Note: the PDK is modified. The flow below ran on IHP SG13G2 with a modified .lib file, in which the cells' delays, pin capacitances and power were randomly rescaled. The results are therefore not those of the original IHP SG13G2. The other PDK files (.lef, .gds, wire RC) are unchanged.

## config.mk

```make
export PLATFORM = ihp-sg13g2
export DESIGN_NAME = au_lead_zero_norm_pipe
export DESIGN_NICKNAME = d
export VERILOG_FILES = /design/src/rtl/au_pkg.sv /design/src/rtl/au_lead_zero_cnt.sv /design/src/rtl/au_lead_zero_norm_pipe.sv
export SDC_FILE = /design/constraint.sdc
export NUM_CORES = 1
export LEC_CHECK = 0
export BUFFER_PORTS_ARGS = -buffer_cell sg13g2_buf_1
export CORE_MARGIN = 17
export CORE_UTILIZATION = 57
export DETAILED_ROUTE_END_ITERATION = 6
export LIB_FILES = /design/modified/sg13g2_stdcell_typ_1p20V_25C.lib
export PLACE_DENSITY = 0.81
export SLEW_MARGIN = 40
export SYNTH_ARGS = -nofsm -noshare
export SYNTH_HDL_FRONTEND = slang
export SYNTH_SLANG_ARGS = --single-unit
export TNS_END_PERCENT = 1
```

## constraint.sdc

```tcl
create_clock -name clk -period 1.3 [get_ports clk]
set_input_delay 0.195 -clock clk [delete_from_list [all_inputs] [get_ports clk]]
set_output_delay 0.195 -clock clk [all_outputs]
set_load 0.02 [all_outputs]
```

## src/rtl/au_pkg.sv

```systemverilog
// Shared helpers and mode constants for the leading-zero / normalise path.
package au_pkg;

  function automatic int clog2(input int n);
    int r;
    for (r = 0; (1 << r) < n; r++) begin
    end
    return r;
  endfunction

  localparam int   WIDTH_DEF   = 8;
  localparam int   CW          = clog2(WIDTH_DEF + 1);
  localparam logic AU_LZ_PLAIN = 1'b0;
  localparam logic AU_LZ_SIGN  = 1'b1;

endpackage

```

## src/rtl/au_lead_zero_cnt.sv

```systemverilog
// Combinational leading-zero / redundant-sign-bit detector.
// ARCH: 0 = linear scan, 1 = log tree, 2 = one-hot priority; results are identical.
module au_lead_zero_cnt import au_pkg::*; #(
  parameter int  WIDTH = 8,
  parameter int  ARCH  = 0,
  localparam int CNT_W = clog2(WIDTH + 1)
) (
  input  logic [WIDTH-1:0] a,
  input  logic             sgn,
  output logic [WIDTH-1:0] z,
  output logic [CNT_W-1:0] cnt,
  output logic             no_det
);

  logic [WIDTH-1:0] d;
  logic [WIDTH-1:0] hot;
  logic [CNT_W-1:0] lz;

  // Sign mode becomes a plain count over the bits that differ from the sign bit.
  // NOTE: combinational blocks use blocking '=' and assign every output first, so no latch is inferred.
  always_comb begin
    d = a;
    if (sgn == AU_LZ_SIGN) d = {1'b0, a[WIDTH-2:0] ^ {(WIDTH-1){a[WIDTH-1]}}};
  end

  if (ARCH == 0) begin : g_linear
    always_comb begin
      lz  = CNT_W'(WIDTH);
      hot = '0;
      for (int i = 0; i < WIDTH; i++) begin
        if (d[i]) begin
          lz     = CNT_W'(WIDTH - 1 - i);
          hot    = '0;
          hot[i] = 1'b1;
        end
      end
    end
  end else if (ARCH == 1) begin : g_tree
    localparam int LB = clog2(WIDTH);
    localparam int P  = 1 << LB;
    always_comb begin
      logic [P-1:0]     v;
      logic [CNT_W-1:0] acc;
      v   = P'(d) << (P - WIDTH);
      acc = '0;
      for (int b = LB - 1; b >= 0; b--) begin
        if ((v >> (P - (1 << b))) == '0) begin
          acc = acc + CNT_W'(1 << b);
          v   = v << (1 << b);
        end
      end
      if (d == '0) begin
        lz  = CNT_W'(WIDTH);
        hot = '0;
      end else begin
        lz  = acc;
        hot = {1'b1, {(WIDTH-1){1'b0}}} >> acc;
      end
    end
  end else begin : g_onehot
    always_comb begin
      logic [WIDTH-1:0] s;
      s = d;
      for (int k = 1; k < WIDTH; k = k * 2) s = s | (s >> k);
      hot = s & ~(s >> 1);
      lz  = (d == '0) ? CNT_W'(WIDTH) : '0;
      for (int i = 0; i < WIDTH; i++) begin
        if (hot[i]) lz = lz | CNT_W'(WIDTH - 1 - i);
      end
    end
  end

  always_comb begin
    z      = hot;
    cnt    = lz;
    no_det = (d == '0);
    if (sgn == AU_LZ_SIGN) begin
      cnt = lz - CNT_W'(1);
      z   = (d == '0) ? WIDTH'(1) : (hot << 1);
    end
  end

endmodule

```

## src/rtl/au_lead_zero_norm_pipe.sv

```systemverilog
// Two-stage leading-zero / redundant-sign detector with a normalising barrel shifter.
// S1 holds the word and its detect fields; S2 adds the shifted word.
module au_lead_zero_norm_pipe import au_pkg::*; #(
  parameter int  WIDTH = 8,
  parameter int  ARCH  = 0,
  localparam int CNT_W = clog2(WIDTH + 1)
) (
  input  logic             clk,
  input  logic             rst_n,
  input  logic             in_valid,
  output logic             in_ready,
  input  logic [WIDTH-1:0] a,
  input  logic             sgn,
  output logic             out_valid,
  input  logic             out_ready,
  output logic [WIDTH-1:0] z,
  output logic [CNT_W-1:0] cnt,
  output logic [WIDTH-1:0] norm,
  output logic             no_det
);

  if (WIDTH < 2 || ARCH < 0 || ARCH > 2) begin : g_bad_param
    $fatal(1, "au_lead_zero_norm_pipe: illegal WIDTH=%0d or ARCH=%0d", WIDTH, ARCH);
  end

  logic             s1_v, s1_nd, s2_v, s2_nd;
  logic [WIDTH-1:0] s1_a, s1_z, s2_z, s2_norm;
  logic [CNT_W-1:0] s1_cnt, s2_cnt;
  logic [WIDTH-1:0] det_z, shifted;
  logic [CNT_W-1:0] det_cnt;
  logic             det_nd;
  logic             s1_load, s2_load;

  au_lead_zero_cnt #(.WIDTH(WIDTH), .ARCH(ARCH)) u_cnt (
    .a     (a),
    .sgn   (sgn),
    .z     (det_z),
    .cnt   (det_cnt),
    .no_det(det_nd)
  );

  // A stage loads when empty or when its current word leaves this cycle.
  assign s2_load  = ~s2_v | out_ready;
  assign s1_load  = ~s1_v | s2_load;
  assign in_ready = s1_load;

  // One mux level per count bit; shifts of WIDTH or more clear the word.
  always_comb begin
    shifted = s1_a;
    for (int k = 0; k < CNT_W; k++) begin
      if (s1_cnt[k]) shifted = shifted << (1 << k);
    end
  end

  // NOTE: registers use non-blocking '<=' so every stage samples pre-edge values.
  // NOTE: data registers are reset as well so the outputs read zero, not X, after reset.
  always_ff @(posedge clk or negedge rst_n) begin
    if (!rst_n) begin
      s1_v   <= 1'b0;
      s1_a   <= '0;
      s1_z   <= '0;
      s1_cnt <= '0;
      s1_nd  <= 1'b0;
    end else if (s1_load) begin
      s1_v <= in_valid;
      if (in_valid) begin
        s1_a   <= a;
        s1_z   <= det_z;
        s1_cnt <= det_cnt;
        s1_nd  <= det_nd;
      end
    end
  end

  always_ff @(posedge clk or negedge rst_n) begin
    if (!rst_n) begin
      s2_v    <= 1'b0;
      s2_z    <= '0;
      s2_cnt  <= '0;
      s2_norm <= '0;
      s2_nd   <= 1'b0;
    end else if (s2_load) begin
      s2_v <= s1_v;
      if (s1_v) begin
        s2_z    <= s1_z;
        s2_cnt  <= s1_cnt;
        s2_norm <= shifted;
        s2_nd   <= s1_nd;
      end
    end
  end

  assign out_valid = s2_v;
  assign z         = s2_z;
  assign cnt       = s2_cnt;
  assign norm      = s2_norm;
  assign no_det    = s2_nd;

endmodule

```

## ihp-sg13g2_excerpts/config.mk

```make
# Some lines of ihp-sg13g2/config.mk
# A value set with ?= is a default, which the design's own settings replace.
export DONT_USE_CELLS += \
sg13g2_lgcp_1 \
sg13g2_sighold \
sg13g2_slgcp_1 \
sg13g2_dfrbp_2
export CORE_MARGIN ?= 17.5
export PLACE_DENSITY ?= 0.65
export MIN_ROUTING_LAYER    ?= Metal2
export MAX_ROUTING_LAYER    ?= Metal5
```

## ihp-sg13g2_excerpts/tech.lef

```lef
# Some lines of ihp-sg13g2/lef/sg13g2_tech.lef
LAYER Metal1
  TYPE ROUTING ;
  DIRECTION HORIZONTAL ;
  PITCH 0.42 ;
  WIDTH 0.16 ;
END Metal1
LAYER Metal2
  TYPE ROUTING ;
  DIRECTION VERTICAL ;
  PITCH 0.48 ;
  WIDTH 0.20 ;
END Metal2
LAYER Metal3
  TYPE ROUTING ;
  DIRECTION HORIZONTAL ;
  PITCH 0.42 ;
  WIDTH 0.20 ;
END Metal3
LAYER Metal4
  TYPE ROUTING ;
  DIRECTION VERTICAL ;
  PITCH 0.48 ;
  WIDTH 0.20 ;
END Metal4
LAYER Metal5
  TYPE ROUTING ;
  DIRECTION HORIZONTAL ;
  PITCH 0.42 ;
  WIDTH 0.20 ;
END Metal5
# Some lines of ihp-sg13g2/lef/sg13g2_stdcell.lef
SITE CoreSite
  CLASS CORE ;
  SIZE 0.48 BY 3.78 ;
END CoreSite
```

## ihp-sg13g2_excerpts/setRC.tcl

```tcl
# Some lines of ihp-sg13g2/setRC.tcl
# kohm/um and pF/um, for estimates until the routed wires are extracted.
set_layer_rc -layer Metal2 -resistance 2.53519E-03 -capacitance 1.69121E-04
set_layer_rc -layer Metal3 -resistance 1.54329E-03 -capacitance 1.82832E-04
set_layer_rc -layer Metal4 -resistance 6.31424E-04 -capacitance 1.66454E-04
set_layer_rc -layer Metal5 -resistance 6.84051E-04 -capacitance 8.57431E-05
set_wire_rc -signal -resistance 2.07259E-03 -capacitance 1.73072E-04
set_wire_rc -clock -resistance 2.48603E-03 -capacitance 1.44812E-04
```

## ihp-sg13g2_excerpts/modified/cells.lib

```liberty
/* Modified .lib (not the original IHP SG13G2 values) */
/* An excerpt, not the whole library; the values are the modified ones that the flow read. Cells:
   for some kinds of gate, the type with the most total area after synthesis of the first run. Some
   cells of the worst setup path after layout of the first run are included. Some of that path's
   arcs have their delay table, with only the index points near the path's slews and loads. Further
   tables are examples, with their first few index points only. Everything else is left out. */
/* /design/modified/sg13g2_stdcell_typ_1p20V_25C.lib (modified) */
library (sg13g2_stdcell_typ_1p20V_25C) {
  delay_model : table_lookup;
  capacitive_load_unit (1,pf);
  leakage_power_unit : "1pW";
  time_unit : "1ns";
  voltage_unit : "1V";
  input_threshold_pct_fall : 50;
  input_threshold_pct_rise : 50;
  nom_voltage : 1.2;
  output_threshold_pct_fall : 50;
  output_threshold_pct_rise : 50;
  slew_lower_threshold_pct_fall : 20;
  slew_lower_threshold_pct_rise : 20;
  slew_upper_threshold_pct_fall : 80;
  slew_upper_threshold_pct_rise : 80;
  power_lut_template (POWER_7x7ds1) {
    variable_1 : input_transition_time;
    variable_2 : total_output_net_capacitance;
  }
  lu_table_template (TIMING_DELAY_7x7ds1) {
    variable_1 : input_net_transition;
    variable_2 : total_output_net_capacitance;
  }
  power_lut_template (passive_POWER_7x1ds1) {
    variable_1 : input_transition_time;
  }
  cell (sg13g2_a22oi_1) {
    area : 10.8486;
    cell_leakage_power : 263.844;
    pin (Y) {
      direction : "output";
      function : "!((A1*A2)+(B1*B2))";
      timing () {
        related_pin : "A1";
        timing_sense : negative_unate;
        timing_type : combinational;
        cell_rise (TIMING_DELAY_7x7ds1) {
          index_1 ("0.0186, 0.0966, 0.174");
          index_2 ("0.001, 0.0234, 0.039");
          values ( \
            "0.0540753, 0.18555, 0.275741", \
            "0.082028, 0.218856, 0.30942", \
            "0.0986505, 0.246579, 0.337953" \
          );
        }
      }
    }
    pin (A1) {
      direction : "input";
      capacitance : 0.00307257;
      rise_capacitance : 0.00304976;
      fall_capacitance : 0.00309538;
    }
    pin (A2) {
      direction : "input";
      capacitance : 0.00306473;
      rise_capacitance : 0.00311559;
      fall_capacitance : 0.00301389;
    }
    pin (B1) {
      direction : "input";
      capacitance : 0.00300749;
      rise_capacitance : 0.0031433;
      fall_capacitance : 0.00287169;
    }
    pin (B2) {
      direction : "input";
      capacitance : 0.00298524;
      rise_capacitance : 0.003048;
      fall_capacitance : 0.00292248;
    }
  }
  cell (sg13g2_and2_1) {
    area : 9.072;
    cell_leakage_power : 178.893;
    pin (X) {
      direction : "output";
      function : "(A*B)";
      timing () {
        related_pin : "A";
        timing_sense : positive_unate;
        timing_type : combinational;
        cell_rise (TIMING_DELAY_7x7ds1) {
          index_1 ("0.0186, 0.0966, 0.174");
          index_2 ("0.001, 0.0234, 0.039");
          values ( \
            "0.052375, 0.106715, 0.14124", \
            "0.0778049, 0.132914, 0.167379", \
            "0.0944927, 0.150254, 0.184898" \
          );
        }
      }
    }
    pin (A) {
      direction : "input";
      capacitance : 0.00259341;
      rise_capacitance : 0.00259526;
      fall_capacitance : 0.00259155;
    }
    pin (B) {
      direction : "input";
      capacitance : 0.00258684;
      rise_capacitance : 0.00264129;
      fall_capacitance : 0.00253239;
    }
  }
  cell (sg13g2_buf_1) {
    area : 7.2576;
    pin (X) {
      direction : "output";
      function : "A";
      timing () {
        related_pin : "A";
        timing_sense : positive_unate;
        timing_type : combinational;
        cell_fall (TIMING_DELAY_7x7ds1) {
          index_1 ("0.0966, 0.174");
          index_2 ("0.001, 0.0234");
          values ( \
            "0.116255, 0.193305", \
            "0.143373, 0.222311" \
          );
        }
      }
    }
    pin (A) {
      direction : "input";
      capacitance : 0.00203705;
      rise_capacitance : 0.00206346;
      fall_capacitance : 0.00201065;
    }
  }
  cell (sg13g2_buf_2) {
    area : 9.072;
    pin (X) {
      direction : "output";
      function : "A";
      timing () {
        related_pin : "A";
        timing_sense : positive_unate;
        timing_type : combinational;
        cell_fall (TIMING_DELAY_7x7ds1) {
          index_1 ("0.0186, 0.0966, 0.174");
          index_2 ("0.001, 0.0468");
          values ( \
            "0.0830249, 0.166692", \
            "0.132367, 0.217803", \
            "0.164808, 0.252834" \
          );
        }
      }
    }
    pin (A) {
      direction : "input";
      capacitance : 0.00235733;
      rise_capacitance : 0.0023967;
      fall_capacitance : 0.00231797;
    }
  }
  cell (sg13g2_buf_8) {
    area : 23.5872;
    cell_leakage_power : 796.593;
    pin (X) {
      direction : "output";
      function : "A";
    }
    pin (A) {
      direction : "input";
      capacitance : 0.0077092;
      rise_capacitance : 0.00783797;
      fall_capacitance : 0.00758045;
    }
  }
  cell (sg13g2_dfrbpq_1) {
    area : 48.9888;
    cell_leakage_power : 939.349;
    pin (Q) {
      direction : "output";
      function : "IQ";
      timing () {
        related_pin : "CLK";
        timing_sense : non_unate;
        timing_type : rising_edge;
        cell_rise (TIMING_DELAY_7x7ds1) {
          index_1 ("0.0186, 0.0966, 0.174");
          index_2 ("0.001, 0.0234");
          values ( \
            "0.156312, 0.221556", \
            "0.193883, 0.259702", \
            "0.219552, 0.28525" \
          );
        }
      }
    }
    pin (CLK) {
      direction : "input";
      capacitance : 0.00360058;
      rise_capacitance : 0.00386016;
      fall_capacitance : 0.00329775;
      internal_power () {
        rise_power (passive_POWER_7x1ds1) {
          index_1 ("0.0186, 0.0966, 0.174");
          values ( \
            "0.0086165, 0.00831519, 0.00833578" \
          );
        }
      }
    }
    pin (D) {
      direction : "input";
      capacitance : 0.00184551;
      rise_capacitance : 0.00183239;
      fall_capacitance : 0.00185864;
    }
    pin (RESET_B) {
      direction : "input";
      capacitance : 0.00661266;
      rise_capacitance : 0.00662557;
      fall_capacitance : 0.00660189;
    }
    ff (IQ,IQN) {
      clear : "RESET_B'";
      clocked_on : "CLK";
      next_state : "D";
    }
  }
  cell (sg13g2_inv_1) {
    area : 5.4432;
    cell_leakage_power : 80.0141;
    pin (Y) {
      direction : "output";
      function : "!(A)";
      timing () {
        related_pin : "A";
        timing_sense : negative_unate;
        timing_type : combinational;
        cell_rise (TIMING_DELAY_7x7ds1) {
          index_1 ("0.0186, 0.0966, 0.174");
          index_2 ("0.001, 0.0234");
          values ( \
            "0.024472, 0.101027", \
            "0.0474017, 0.151581", \
            "0.0588566, 0.191626" \
          );
        }
      }
    }
    pin (A) {
      direction : "input";
      capacitance : 0.00361299;
      rise_capacitance : 0.00367819;
      fall_capacitance : 0.00354779;
    }
  }
  cell (sg13g2_mux2_1) {
    area : 18.144;
    cell_leakage_power : 495.141;
    pin (X) {
      direction : "output";
      function : "(!S*A0)+(S*A1)";
      timing () {
        related_pin : "A0";
        timing_sense : positive_unate;
        timing_type : combinational;
        cell_rise (TIMING_DELAY_7x7ds1) {
          index_1 ("0.0186, 0.0966, 0.174");
          index_2 ("0.001, 0.0234, 0.039");
          values ( \
            "0.0676534, 0.128128, 0.16614", \
            "0.0980647, 0.158824, 0.196918", \
            "0.118759, 0.180283, 0.2185" \
          );
        }
      }
      internal_power () {
        related_pin : "S";
        rise_power (POWER_7x7ds1) {
          index_1 ("0.0186, 0.0966");
          index_2 ("0.001, 0.0234");
          values ( \
            "0.008986, 0.0093628", \
            "0.00889558, 0.00925326" \
          );
        }
      }
    }
    pin (A0) {
      direction : "input";
      capacitance : 0.00272494;
      rise_capacitance : 0.00276655;
      fall_capacitance : 0.00268332;
    }
    pin (A1) {
      direction : "input";
      capacitance : 0.00282692;
      rise_capacitance : 0.00286836;
      fall_capacitance : 0.00278547;
    }
    pin (S) {
      direction : "input";
      capacitance : 0.0049493;
      rise_capacitance : 0.00499466;
      fall_capacitance : 0.00490395;
    }
  }
  cell (sg13g2_nand2_1) {
    area : 7.2576;
    cell_leakage_power : 119.431;
    pin (Y) {
      direction : "output";
      function : "!(A*B)";
    }
    pin (A) {
      direction : "input";
      capacitance : 0.00300137;
      rise_capacitance : 0.00304475;
      fall_capacitance : 0.00295799;
    }
    pin (B) {
      direction : "input";
      capacitance : 0.00309724;
      rise_capacitance : 0.00321987;
      fall_capacitance : 0.00297461;
    }
  }
  cell (sg13g2_nand3b_1) {
    area : 12.7008;
    pin (Y) {
      direction : "output";
      function : "!(!A_N*B*C)";
      timing () {
        related_pin : "C";
        timing_sense : negative_unate;
        timing_type : combinational;
        cell_fall (TIMING_DELAY_7x7ds1) {
          index_1 ("0.0186, 0.0966");
          index_2 ("0.001, 0.0234, 0.039");
          values ( \
            "0.0566206, 0.184532, 0.272154", \
            "0.0801084, 0.213334, 0.301426" \
          );
        }
      }
    }
    pin (A_N) {
      direction : "input";
      capacitance : 0.00231146;
      rise_capacitance : 0.00234262;
      fall_capacitance : 0.00228029;
    }
    pin (B) {
      direction : "input";
      capacitance : 0.00309201;
      rise_capacitance : 0.00320194;
      fall_capacitance : 0.00298208;
    }
    pin (C) {
      direction : "input";
      capacitance : 0.00310943;
      rise_capacitance : 0.0032356;
      fall_capacitance : 0.00298327;
    }
  }
  cell (sg13g2_nor2_1) {
    area : 7.2576;
    cell_leakage_power : 90.3866;
    pin (Y) {
      direction : "output";
      function : "!(A+B)";
      timing () {
        related_pin : "A";
        timing_sense : negative_unate;
        timing_type : combinational;
        cell_rise (TIMING_DELAY_7x7ds1) {
          index_1 ("0.0186, 0.0966");
          index_2 ("0.001, 0.0234, 0.039");
          values ( \
            "0.0406895, 0.167729, 0.254815", \
            "0.0636423, 0.197919, 0.285297" \
          );
        }
      }
    }
    pin (A) {
      direction : "input";
      capacitance : 0.00316231;
      rise_capacitance : 0.00313267;
      fall_capacitance : 0.00319195;
    }
    pin (B) {
      direction : "input";
      capacitance : 0.00303582;
      rise_capacitance : 0.00311248;
      fall_capacitance : 0.00295915;
    }
  }
  cell (sg13g2_o21ai_1) {
    area : 9.072;
    cell_leakage_power : 138.038;
    pin (Y) {
      direction : "output";
      function : "!((A1+A2)*B1)";
      timing () {
        related_pin : "A1";
        timing_sense : negative_unate;
        timing_type : combinational;
        cell_rise (TIMING_DELAY_7x7ds1) {
          index_1 ("0.0186, 0.0966");
          index_2 ("0.001, 0.0234, 0.039");
          values ( \
            "0.0681783, 0.2281, 0.337604", \
            "0.0972553, 0.261153, 0.370945" \
          );
        }
      }
      internal_power () {
        related_pin : "B1";
        rise_power (POWER_7x7ds1) {
          index_1 ("0.0186, 0.0966");
          index_2 ("0.001, 0.0234");
          values ( \
            "0.00210589, 0.0027445", \
            "0.00191518, 0.002451" \
          );
        }
      }
    }
    pin (A1) {
      direction : "input";
      capacitance : 0.00438302;
      rise_capacitance : 0.00450343;
      fall_capacitance : 0.0042626;
    }
    pin (A2) {
      direction : "input";
      capacitance : 0.00434278;
      rise_capacitance : 0.0045858;
      fall_capacitance : 0.00409976;
    }
    pin (B1) {
      direction : "input";
      capacitance : 0.00417252;
      rise_capacitance : 0.00428951;
      fall_capacitance : 0.00405553;
    }
  }
  cell (sg13g2_or3_1) {
    area : 12.7008;
    cell_leakage_power : 186.542;
    pin (X) {
      direction : "output";
      function : "(A+B+C)";
      timing () {
        related_pin : "A";
        timing_sense : positive_unate;
        timing_type : combinational;
        cell_rise (TIMING_DELAY_7x7ds1) {
          index_1 ("0.0186, 0.0966");
          index_2 ("0.001, 0.0234, 0.039");
          values ( \
            "0.0852144, 0.1745, 0.232197", \
            "0.139183, 0.22899, 0.286634" \
          );
        }
      }
    }
    pin (A) {
      direction : "input";
      capacitance : 0.00225698;
      rise_capacitance : 0.00226618;
      fall_capacitance : 0.00224778;
    }
    pin (B) {
      direction : "input";
      capacitance : 0.00219904;
      rise_capacitance : 0.00223101;
      fall_capacitance : 0.00216707;
    }
    pin (C) {
      direction : "input";
      capacitance : 0.00209068;
      rise_capacitance : 0.00217447;
      fall_capacitance : 0.0020069;
    }
  }
  cell (sg13g2_xnor2_1) {
    area : 14.5152;
    cell_leakage_power : 331.104;
    pin (Y) {
      direction : "output";
      function : "!(A^B)";
      timing () {
        related_pin : "A";
        timing_sense : non_unate;
        timing_type : combinational;
        cell_rise (TIMING_DELAY_7x7ds1) {
          index_1 ("0.0186, 0.0966");
          index_2 ("0.001, 0.0234");
          values ( \
            "0.0592917, 0.203192", \
            "0.0893122, 0.238255" \
          );
        }
      }
    }
    pin (A) {
      direction : "input";
      capacitance : 0.00579044;
      rise_capacitance : 0.00582463;
      fall_capacitance : 0.00575626;
    }
    pin (B) {
      direction : "input";
      capacitance : 0.00524096;
      rise_capacitance : 0.0052629;
      fall_capacitance : 0.00521902;
    }
  }
}
```

Results with the modified .lib:
Yosys cells after proc, flatten, opt, wreduce, memory -nomap -nowiden

Index checks and enable logic that the tools add are counted.

Flip-flop bits (word level): 44
Bits in latches: 0
RAM bits: 0
Bits in read-only memories: 0
Bits of input ports: 13
Output and inout bits: 23
Logic and storage cells: 43
Memories: 0

Add/subtract/negate cells: 1
$mul: 0
Div/mod/pow operators: 0
$lt $le $gt $ge: 0
Equality and inequality tests: 0
Shift operators: 0
Multiplexer cells: 24
Bitwise operators: 5
Reductions and logical operators: 3

Operators by type and width:

| cell                                              | count |
|---|---|
| 2-to-1 mux 8 bit                                  | 14 |
| 2-to-1 mux 4 bit                                  | 9 |
| logical NOT 8 bit                                 | 1 |
| XOR 7 bit                                         | 1 |
| AND reduction 2 bit                               | 2 |
| subtractor 4 x 1 -> 4 bit (second input constant) | 1 |
| NOT 1 bit                                         | 2 |
| OR 1 bit                                          | 2 |
| 2-to-1 mux 1 bit                                  | 1 |

Longest topological paths before layout

Gate-level depths: netlist of the first run.

Depth after elaboration: 12
Depth in mapped cells: 7
Mapped depth without buffers: 6

Modules after synthesis

From an unflattened synthesis of the first run, not the netlist that was laid out.

Cell total of the unflattened synthesis: 230
Area total of the unflattened synthesis: 4,501.2 µm²

Modules (own cells, without submodules):

| module                 | times used | cells an instance | area an instance (µm²) |
|---|---|---|---|
| au_lead_zero_norm_pipe | 1          | 140               | 3,536.2 |
| au_lead_zero_cnt       | 1          | 90                | 965.0 |

Worst setup path after synthesis of the first run

OpenSTA, ideal clock, no wires.

Kind: register to register
From: register s2_v (netlist: out_valid)
To: register s1_cnt[3]
Setup time: 0.121 ns
Arrival: 1.037 ns
Data required time: 1.179 ns
Path slack: 0.142 ns
Stages on the path, launching flop included: 6
Path buffers: 2
Cells stage by stage: dfrbpq_1 nand3b_1 nand2_1 buf_8 buf_2 mux2_1

Word-level cells in the longest chain between the ends: 4

Ends and longest elaborated chain:

| item                                 | line                         | source |
|---|---|---|
| from (decl)                          | au_lead_zero_norm_pipe.sv:26 | `logic s1_v, s1_nd, s2_v, s2_nd;` |
| from (signal assigned)               | au_lead_zero_norm_pipe.sv:83 | `s2_v <= s1_v;` |
| NOT 1 bit                            | au_lead_zero_norm_pipe.sv:43 | `assign s2_load = ~s2_v \| out_ready;` |
| OR 1 bit                             | au_lead_zero_norm_pipe.sv:43 |  |
| OR 1 bit                             | au_lead_zero_norm_pipe.sv:44 | `assign s1_load = ~s1_v \| s2_load;` |
| via in_ready                         | au_lead_zero_norm_pipe.sv:11 | `output logic in_ready,` |
| AND reduction 2 bit (no source line) | -                            |  |
| to (signal assigned)                 | au_lead_zero_norm_pipe.sv:69 | `s1_cnt <= det_cnt;` |
| to (decl)                            | au_lead_zero_norm_pipe.sv:28 | `logic [CNT_W-1:0] s1_cnt, s2_cnt;` |

The timed path passes the listed nets, and every way through them passes these cells.
A chain may end at the register's enable or synchronous reset.

Final worst setup path of the first run

From: register s1_v
To: output in_ready

Word-level cells in the longest chain between the ends: 2

Ends and longest elaborated chain:

| item                   | line                         | source |
|---|---|---|
| from (decl)            | au_lead_zero_norm_pipe.sv:26 |  |
| from (signal assigned) | au_lead_zero_norm_pipe.sv:65 | `s1_v <= in_valid;` |
| NOT 1 bit              | au_lead_zero_norm_pipe.sv:44 |  |
| OR 1 bit               | au_lead_zero_norm_pipe.sv:44 |  |
| to (decl)              | au_lead_zero_norm_pipe.sv:11 |  |

Every way passes these cells.

Use of the excerpt's cells after synthesis of the first run

Cells by type:

| cell type        | count | area of all instances (µm²) |
|---|---|---|
| dfrbpq_1         | 44    | 2,155.5 |
| mux2_1           | 26    | 471.7 |
| o21ai_1          | 26    | 235.9 |
| nand2_1          | 32    | 232.2 |
| buf_8            | 7     | 165.1 |
| nor2_1           | 18    | 130.6 |
| a22oi_1          | 12    | 130.2 |
| buf_2            | 6     | 54.4 |
| and2_1           | 5     | 45.4 |
| inv_1            | 8     | 43.5 |
| nand3b_1         | 2     | 25.4 |
| or3_1            | 2     | 25.4 |
| buf_1            | 2     | 14.5 |
| xnor2_1          | 1     | 14.5 |
| other types (20) | 57    | 627.8 |
| total            | 248   | 4,372.3 |

Worst setup path after layout of the first run, arc by arc

Loads are pin plus wire capacitance. Wire resistance can move a delay away from a plain table lookup.

Kind: register to output
Launch clock arrival: 0.3186 ns

Arc by arc:

| cell type | pins   | edges      | input wire delay (ns) | input transition (ns) | fanout | output load (pF) | cell delay (ns) |
|---|---|---|---|---|---|---|---|
| dfrbpq_1  | CLK->Q | rise->rise | 0.0000                | 0.0626                | 3      | 0.0108           | 0.2063 |
| nand3b_1  | C->Y   | rise->fall | 0.0000                | 0.0532                | 2      | 0.0107           | 0.1232 |
| buf_1     | A->X   | fall->fall | 0.0002                | 0.1057                | 3      | 0.0146           | 0.1662 |
| buf_2     | A->X   | fall->fall | 0.0001                | 0.0748                | 1      | 0.0257           | 0.1640 |

Arrival: 0.9791 ns
Data required time: 1.1050 ns
Path slack: 0.1259 ns

Results with the modified .lib:
==> run_results.csv, run 1 <==
group,metric,value,unit
synth,post_synth_most_frequent_cells,"44 x dfrbpq_1, 32 x nand2_1, 26 x mux2_1, 26 x o21ai_1, 18 x nor2_1",
die,start_util,0.6052,
clock_network,clk_latency,0.33,ns
final_layout,nFillCells,356,
sta,relSlewSlack,0.8870,
global_routing,grt_pass1_vias,1886,
clock_network,clockRootBuffer,"buf_4",
sta,drv_slew,0,
final_layout,final-instance-count-excl-fill,311,
die,die_y,121.6,um
synth,ys.flop_type,"dfrbpq_1",
detailed_routing,drt-pass1-iter-count,4,
die,rows,22,
sta,hold_viol,0,
global_routing,antenna_found_initial,0,
sta,timing.final.crit_share,0.9032,
clock_network,cts_tree,"built",
placement,place_congestion,0.4695,
detailed_routing,ant_nets,0,
setup_path,end_kind,"output pin",
setup_path,start_kind,"flop",
flow_run,maxCapViolations,0,
detailed_routing,via_count,1911,
die,n_tap_cell,0,
synth,ys_top_cells_by_area,"dfrbpq_1 49%, mux2_1 11%, o21ai_1 5.4%, nand2_1 5.3%, buf_8 3.8%",
final_layout,syn2layout_area_growth,11.62,%
detailed_routing,wl_per_cell,22.16,um
clock_network,cts_resized,0,
detailed_routing,drtIter0Drc,87,
synth,ys_warn_count,1,
detailed_routing,drt-total-wl,6891,um
global_routing,gr-total-overflow,0,
setup_path,arrival,0.98,ns
synth,synth-seq-cells,44,
global_routing,grt_pass1_wl,11200,um
sta,setup_tns,0,ns
setup_path,cp_top_family,"buffers and inverters",
sta,setup_viol,0,
clock_network,cts_setup_buffers,0,
status,status,"complete, no violations",
die,design.core.area,0.007225,sq mm
final_layout,num_antenna_cells,0,
clock_network,numCtsBuffers,9,
power,ir_drop,3.526,mV
sta,worst_pin_slew,0.2834,ns
global_routing,groute.usage.overall,0.06777,
power,leakage,326.3,nW
detailed_routing,drc,0,
clock_network,cts.clk_slew.worst_paths,0.06,ns
setup_path,crit_path_max_incr_delay,0.21,ns
synth,yosysMostFrequentCell,"dfrbpq_1",
die,ioPinCount,36,
synth,syn_area_per_cell,17.63,sq um
clock_network,cts_sinks,44,
clock_network,htreeDepth,3,
sta,fin_crit,1.174,ns
die,dieArea,0.01478,sq mm
setup_path,critPathMaxFanout,3,
final_layout,nets,322,
synth,syn_inst,248,
power,power_density,579.0,mW/mm^2
die,dieWidth,121.6,um
sta,clock_skew,0.008757,ns
hold_path,worst_hold_path_type,"input pin to flop",
setup_path,required,1.11,ns
sta,timing.fmax,0.8517,GHz
setup_path,worstPathCellList,"nand3b_1 > buf_1 > buf_2",
synth,syn_area,0.004373,sq mm
synth,synth_cell_type_count,34,
placement,dp_hpwl,5540,um
placement,dp.cells,298,
sta,fanout_violations,0,
detailed_routing,vias_per_cell,6.145,
clock_network,holdBufCountCts,0,
clock_network,clockBufferDepth,2,
synth,seq_area_frac_synth,0.4930,
placement,dp_slack,-0.006607,ns
final_layout,multiInputGateArea,0.001851,sq mm
final_layout,drive_above_1_share,0.1029,
final_layout,seq_area,0.002156,sq mm
setup_path,cp.buffers_inverters,2,
setup_path,critPathKind,"flop to output pin",
synth,yosys.area.top_type,"dfrbpq_1",
sta,rsz0062_at_grt,"no",
sta,layout_setup_ws,0.1259,ns
setup_path,slowest_stage,"dfrbpq_1",
global_routing,grt_max_degree,9,
synth,synth_nets,261,
synth,synth_top_area_share,0.4930,
placement,io_buffers,35,
[power breakdown]
part | internal [W] | switching, W
sequential | 0.00159 | 0.0000771
clock | 0.000245 | 0.000326
combinational | 0.000258 | 0.000324
total | 0.00210 | 0.000727
[path summary, 6_finish.rpt]
path	slack (ns)	startpoint	cells past startpoint	endpoint
setup / recovery	0.13	s1_v	3	in_ready
setup reg to reg	0.25	s1_v	6	s1_a[6]
hold / removal	0.1	in_valid	2	s1_v
max in group asynchronous	0.66	rst_n	3	s1_z[6]
hold reg to reg	0.29	cnt[0]	2	cnt[0]
min in group asynchronous	0.29	rst_n	1	s1_a[4]
[registers in the layout, indices dropped and copies added (netlist names)]
signal and cells:
no_det 1, s1_v 1, norm 8, s1_z 8, s1_cnt 4, z 8
cnt 4, s1_a 8, out_valid 1, s1_nd 1
[kinds of logic after synthesis]
kind of cell / synth area share
compound gates: 0.1173
buf+inv: 0.08383
mux: 0.1079
flops: 0.4930
xor+xnor: 0.006640
simple gates: 0.1913
[cells in the final DEF, fill, tap and decap left out, types with 5 or more instances in the layout]
master     n
buf_1     54
dfrbpq_1  44
nand2_1   32
o21ai_1   26
mux2_1    26
nor2_1    18
inv_1     12
a22oi_1   12
nor3_1    12
buf_8     10
buf_4      9
nor2b_1    7
a21oi_1    6
and2_1     5
nand3_1    5
nand2b_1   5
a21o_1     5
[worst register-to-register path, stage by stage (launching register included)]
cell	delay, ns
dfrbpq_1	0.21
nand3b_1	0.12
nand2_1	0.16
buf_8	0.17
buf_1	0.15
nand2_1	0.08
o21ai_1	0.04
[metal layers]
layer | wire (um) | vias to the layer above | GRT usage
Metal1 | - | 1011 | -
Metal2 | 3617 | 839 | 0.1785
Metal3 | 2994 | 61 | 0.1009
Metal4 | 278 | 0 | 0.0009646
Metal5 | 0 | - | 0
[stage by stage]
step                hold slack [ns]  area, sq um    util  power (W)
detailed placement           0.2785         4727  0.6542   0.002288
CTS                         0.08469         4879  0.6753   0.002846
floorplan                    0.2670         4373       -   0.002102
global route                0.07573         4881  0.6755   0.002963
global placement             0.2754         4727  0.6542   0.002266
finish                      0.09758         4881  0.6755   0.002826
[cell type report]
cell class | instances | share of cell area
clock buffers | 9 | 0.02677
clock inverters | 4 | 0.004461
inverters | 10 | 0.01190
multi-input cells | 176 | 0.3792
flip-flops and latches | 44 | 0.4416
repair buffers | 68 | 0.1361
No activity file was read; power rests on OpenSTA's default activity.
==> inputs of run 2 (changes only) <==
--- a/config.mk
+++ b/config.mk
@@ -5,12 +5,12 @@
 export SDC_FILE = /design/constraint.sdc
 export NUM_CORES = 1
 export LEC_CHECK = 0
-export BUFFER_PORTS_ARGS = -buffer_cell sg13g2_buf_1
 export CORE_MARGIN = 17
-export CORE_UTILIZATION = 57
+export CORE_UTILIZATION = 60
 export DETAILED_ROUTE_END_ITERATION = 6
+export DONT_BUFFER_PORTS = 1
 export LIB_FILES = /design/modified/sg13g2_stdcell_typ_1p20V_25C.lib
-export PLACE_DENSITY = 0.81
+export PLACE_DENSITY = 0.79
 export SLEW_MARGIN = 40
 export SYNTH_ARGS = -nofsm -noshare
 export SYNTH_HDL_FRONTEND = slang
==> constraint.sdc (replaced) <==
create_clock -name clk -period 1.5 [get_ports clk]
set_input_delay 0.225 -clock clk [delete_from_list [all_inputs] [get_ports clk]]
set_output_delay 0.225 -clock clk [all_outputs]
set_load 0.02 [all_outputs]
Results with the modified .lib:
==> run 2 against run 1 <==
Net effect: cell count down 14%; critical path type is now input pin to async pin; combinational power down 40%; flip-flop and latch count unchanged; register-to-register slack better by 0.17 ns; die area down 3.6%; critical path depth down 2; the run now ends with fanout limit unresolved; setup slack better by 0.096 ns; global-route usage about the same; count of clock-buffer cells in the layout unchanged; largest power group unchanged; sequential share of layout area up 4.1 points.
==> run_results.csv, run 2 (synthesis gave the netlist of run 1 again) <==
group,metric,value,unit
die,ioPinCount,36,
die,die_y,119.4,um
final_layout,nets,277,
setup_path,end_kind,"async pin",
sta,fin_crit,1.278,ns
sta,worst_pin_slew,0.8425,ns
clock_network,cts_sinks,44,
power,seq_power_share,0.641,
clock_network,numCtsBuffers,9,
power,power_density,530.3,mW/mm^2
setup_path,cp_top_family,"buffers and inverters",
sta,rsz0062_at_grt,"no",
global_routing,gr-total-overflow,0,
power,switching_power,0.0006004,W
clock_network,cts.clk_slew.worst_paths,0.07,ns
hold_path,worst_hold_path_type,"input pin to flop",
power,leakage,350.5,nW
sta,relSlewSlack,0.6640,
detailed_routing,wl_metal3,3263,um
clock_network,clk_latency,0.33,ns
placement,dp_hpwl,5012,um
sta,whs,0.03950,ns
die,dieArea,0.01425,sq mm
detailed_routing,drc,0,
final_layout,syn2layout_area_growth,2.116,%
global_routing,antenna_found_initial,0,
die,design.core.area,0.007065,sq mm
setup_path,cp.buffers_inverters,1,
power,pwr-share-comb,0.146,
final_layout,num_antenna_cells,0,
detailed_routing,wl_metal2,3385,um
setup_path,crit_path_max_incr_delay,1.05,ns
die,dieWidth,119.4,um
power,p_sw_frac,0.2536,
global_routing,groute.usage.overall,0.06776,
sta,fanout_violations,3,
setup_path,arrival,1.28,ns
global_routing,grt_max_degree,45,
final_layout,final_cell_mix,"44 x dfrbpq_1, 32 x nand2_1, 26 x o21ai_1, 26 x mux2_1, 18 x nor2_1",
final_layout,final_common_cell,"dfrbpq_1",
flow_run,maxCapViolations,0,
clock_network,clockBufferDepth,2,
detailed_routing,ant_nets,0,
setup_path,start_kind,"input pin",
placement,io_buffers,0,
final_layout,drive_above_1_share,0.06767,
global_routing,grt_pass1_wl,10550,um
detailed_routing,wl_per_cell,25.58,um
setup_path,critPathKind,"input pin to async pin",
power,power.internal,0.001767,W
setup_path,worstPathCellList,"dlygate4sd3_1",
clock_network,cts_tree,"built",
status,status,"finished, violations left",
detailed_routing,top_layer_used,"Metal4",
sta,setup_tns,0,ns
setup_path,slowest_stage,"dlygate4sd3_1",
die,n_tap_cell,0,
die,start_util,0.6189,
sta,clock_skew,0.005488,ns
detailed_routing,drt-pass1-iter-count,4,
detailed_routing,via_count,1753,
power,ir_drop,1.970,mV
global_routing,grt_pass1_vias,1745,
detailed_routing,wl_metal4,156,um
placement,place_congestion,0.4865,
detailed_routing,vias_per_cell,6.590,
sta,timing.fmax,0.7827,GHz
sta,drv_slew,0,
setup_path,critPathMaxFanout,18,
status,violations,"fanout limit",
detailed_routing,drtIter0Drc,80,
sta,setup_viol,0,
setup_path,required,1.50,ns
sta,timing.final.crit_share,0.8518,
clock_network,clockRootBuffer,"buf_4",
detailed_routing,drt-total-wl,6805,um
clock_network,htreeDepth,3,
power,clockPowerShare,0.212,
sta,hold_viol,0,
die,rows,22,
## run 2: per-layer routing
layer | vias to the layer above | GRT usage
Metal5 | - | 0
Metal1 | 919 | -
Metal2 | 809 | 0.1662
Metal3 | 25 | 0.1111
Metal4 | 0 | 0
## run 2: stage by stage
stage                     total power (W)  setup slack (ns)  utilization  instances  cell area [sq um]
after floorplan                  0.001822            0.3419            -        248               4373
after global placement           0.001853            0.4325       0.5896        244               4166
after detailed placement         0.001862            0.4049       0.5896        244               4166
after CTS                        0.002362            0.3043       0.6181        260               4367
after global routing             0.002482            0.2006       0.6320        266               4465
final                            0.002368            0.2223       0.6320        266               4465
## run 2: final timing paths
kind | depth (start not counted) | startpoint | slack, ns | endpoint
worst max-delay path | 1 | rst_n | 0.22 | norm[3]
worst min-delay path | 2 | a[1] | 0.04 | s1_cnt[3]
worst max register to register | 5 | s1_cnt[1] | 0.42 | norm[7]
worst min register to register | 2 | s1_z[7] | 0.30 | s1_z[7]
max in group clk | 2 | out_valid | 0.34 | in_ready
min in group asynchronous | 1 | rst_n | 0.64 | z[3]
## run 2: power by group through the flow
stage / Sequential (W) / Combinational, W / Clock, W
2_1_floorplan: 0.00150 / 0.000317 / 0
3_3_place_gp: 0.00155 / 0.000307 / 0
3_5_place_dp: 0.00155 / 0.000312 / 0
4_1_cts: 0.00153 / 0.000319 / 0.000517
5_1_grt: 0.00154 / 0.000382 / 0.000564
6_report: 0.00152 / 0.000347 / 0.000503
## run 2: final cells by class
type | count | area (sq um)
inverters | 10 | 58.06
flip-flops and latches | 44 | 2156
repair buffers | 23 | 248.6
multi-input cells | 176 | 1851
clock inverters | 4 | 21.77
clock buffers | 9 | 130.6
fillers | 371 | 2600
## run 2: repair_timing
item,4_1_cts,5_1_grt
endpoints found under the setup margin,0,0
hold buffers,3,6
hold endpoints to repair,3,6
setup buffers,0,0
gates resized for setup,0,0
==> inputs of run 3 (changes only) <==
--- a/config.mk
+++ b/config.mk
@@ -10,7 +10,7 @@
 export DETAILED_ROUTE_END_ITERATION = 6
 export DONT_BUFFER_PORTS = 1
 export LIB_FILES = /design/modified/sg13g2_stdcell_typ_1p20V_25C.lib
-export PLACE_DENSITY = 0.79
+export PLACE_DENSITY_LB_ADDON = 0.3
 export SLEW_MARGIN = 40
 export SYNTH_ARGS = -nofsm -noshare
 export SYNTH_HDL_FRONTEND = slang
Results with the modified .lib:
==> run 3 against run 2 <==
Net effect: the flow still finishes with violations (fanout limit); non-clock buffer count is 1 lower; die area stayed put; fmax is 0.63% lower; sequential share of layout area is 0.20 points lower; utilization is 0.26 points higher; setup slack worse by 0.0081 ns; register-to-register slack worse by 0.11 ns; global-route usage is 0.23 points lower; critical path depth stayed put; wire length is 4.5% lower; largest cell class unchanged; largest power group unchanged.
==> run_results.csv, run 3 (synthesis gave the netlist of run 1 again) <==
group,metric,value,unit
status,status,"finished, violations left",
status,violations,"fanout limit",
detailed_routing,wl_metal4,76,um
setup_path,end_kind,"async pin",
detailed_routing,drc,0,
setup_path,slowest_stage,"dlygate4sd3_1",
sta,fanout_violations,3,
power,ir_drop,3.330,mV
detailed_routing,drt-total-wl,6500,um
sta,rsz0062_at_grt,"no",
die,start_util,0.6189,
die,dieArea,0.01425,sq mm
sta,hold_viol,0,
detailed_routing,drt-pass1-iter-count,4,
die,rows,22,
power,seq_power_share,0.644,
final_layout,multiInputGateArea,0.001851,sq mm
power,switching_power,0.0005845,W
power,clockPowerShare,0.209,
detailed_routing,wl_per_cell,24.53,um
setup_path,critPathKind,"input pin to async pin",
final_layout,nFillCells,360,
global_routing,grt_max_degree,45,
die,die_y,119.4,um
hold_path,worst_hold_path_type,"input pin to flop",
clock_network,htreeDepth,3,
die,n_tap_cell,0,
setup_path,worstPathCellList,"dlygate4sd3_1",
sta,worst_pin_slew,0.8436,ns
clock_network,clockRootBuffer,"buf_4",
global_routing,gr-total-overflow,0,
sta,setup_tns,0,ns
final_layout,seq_area,0.002156,sq mm
global_routing,grt_pass1_wl,10580,um
power,finalPower,0.002358,W
flow_run,maxCapViolations,0,
detailed_routing,wl_metal3,3139,um
final_layout,drive_above_1_share,0.07925,
setup_path,required,1.49,ns
power,power_density,525.9,mW/mm^2
sta,relSlewSlack,0.6635,
clock_network,cts_setup_buffers,0,
placement,dp.cells,244,
clock_network,numCtsBuffers,9,
clock_network,clk_latency,0.32,ns
setup_path,arrival,1.28,ns
detailed_routing,drtIter0Drc,50,
sta,timing.final.crit_share,0.8572,
detailed_routing,ant_nets,0,
sta,timing.fmax,0.7777,GHz
clock_network,cts.clk_slew.worst_paths,0.06,ns
sta,clock_skew,0.007830,ns
power,pwr-share-comb,0.147,
setup_path,crit_path_max_incr_delay,1.05,ns
clock_network,cts_resized,0,
power,p_sw_frac,0.2479,
detailed_routing,via_count,1685,
placement,dp_hpwl,4878,um
clock_network,clockBufferDepth,2,
setup_path,start_kind,"input pin",
global_routing,grt_pass1_vias,1782,
final_layout,nets,276,
setup_path,cp_top_family,"buffers and inverters",
final_layout,syn2layout_area_growth,2.531,%
placement,place_congestion,0.4762,
die,dieWidth,119.4,um
setup_path,critPathMaxFanout,19,
sta,whs,0.04451,ns
placement,io_buffers,0,
sta,setup_viol,0,
sta,fin_crit,1.286,ns
detailed_routing,wl_metal2,3284,um
clock_network,cts_sinks,44,
setup_path,cp.buffers_inverters,1,
global_routing,groute.usage.overall,0.06544,
power,power.internal,0.001773,W
die,ioPinCount,36,
final_layout,final-instance-count-excl-fill,265,
global_routing,antenna_found_initial,0,
final_layout,final_common_cell,"dfrbpq_1",
sta,drv_slew,0,
clock_network,cts_tree,"built",
power,leakage,352.2,nW
final_layout,finalCoreUtilization,0.6346,
final_layout,num_antenna_cells,0,
final_layout,final_cell_mix,"44 x dfrbpq_1, 32 x nand2_1, 26 x o21ai_1, 26 x mux2_1, 18 x nor2_1",
detailed_routing,vias_per_cell,6.358,
die,design.core.area,0.007065,sq mm
[run 3: worst paths after layout]
kind | startpoint | end | slack [ns] | cells after the start
worst min-delay path | out_ready | out_valid | 0.04 | 2
min in group asynchronous | rst_n | z[7] | 0.91 | 1
max in group clk | out_valid | s1_z[4] | 0.31 | 6
worst max register to register | out_valid | s1_z[4] | 0.31 | 6
worst max-delay path | rst_n | cnt[3] | 0.21 | 1
worst min register to register | s1_z[5] | s1_z[5] | 0.30 | 2
[run 3: layout make-up]
| cell class | instances | area share |
|---|---|---|
| multi-input cells | 176 | 0.4128 |
| clock buffers | 9 | 0.02914 |
| inverters | 10 | 0.01295 |
| clock inverters | 4 | 0.004856 |
| flip-flops and latches | 44 | 0.4808 |
| repair buffers | 22 | 0.05949 |
[run 3: power by group through the flow]
stage	Clock, W	Sequential, W	Combinational (W)
CTS	0.000503	0.00153	0.000320
finish	0.000493	0.00152	0.000347
detailed placement	0	0.00155	0.000317
global placement	0	0.00155	0.000313
global route	0.000551	0.00154	0.000389
floorplan	0	0.00150	0.000317
[run 3: through the flow]
stage / setup slack (ns) / area, sq um
3_5_place_dp: 0.3110 / 4200
3_3_place_gp: 0.3562 / 4200
2_1_floorplan: 0.3419 / 4373
5_1_grt: 0.1742 / 4483
4_1_cts: 0.2872 / 4369
6_report: 0.2142 / 4483
[run 3: repair_timing]
| action | 4_1_cts | 5_1_grt |
|---|---|---|
| hold buffers | 1 | 7 |
| setup endpoints to repair | 0 | 0 |
| hold endpoints to repair | 1 | 14 |
[run 3: layer usage]
layer,vias up,share of wire,track usage
Metal1,921,-,-
Metal2,746,0.51,0.1532
Metal3,18,0.48,0.1129
Metal4,0,0.012,0
Metal5,-,0,0
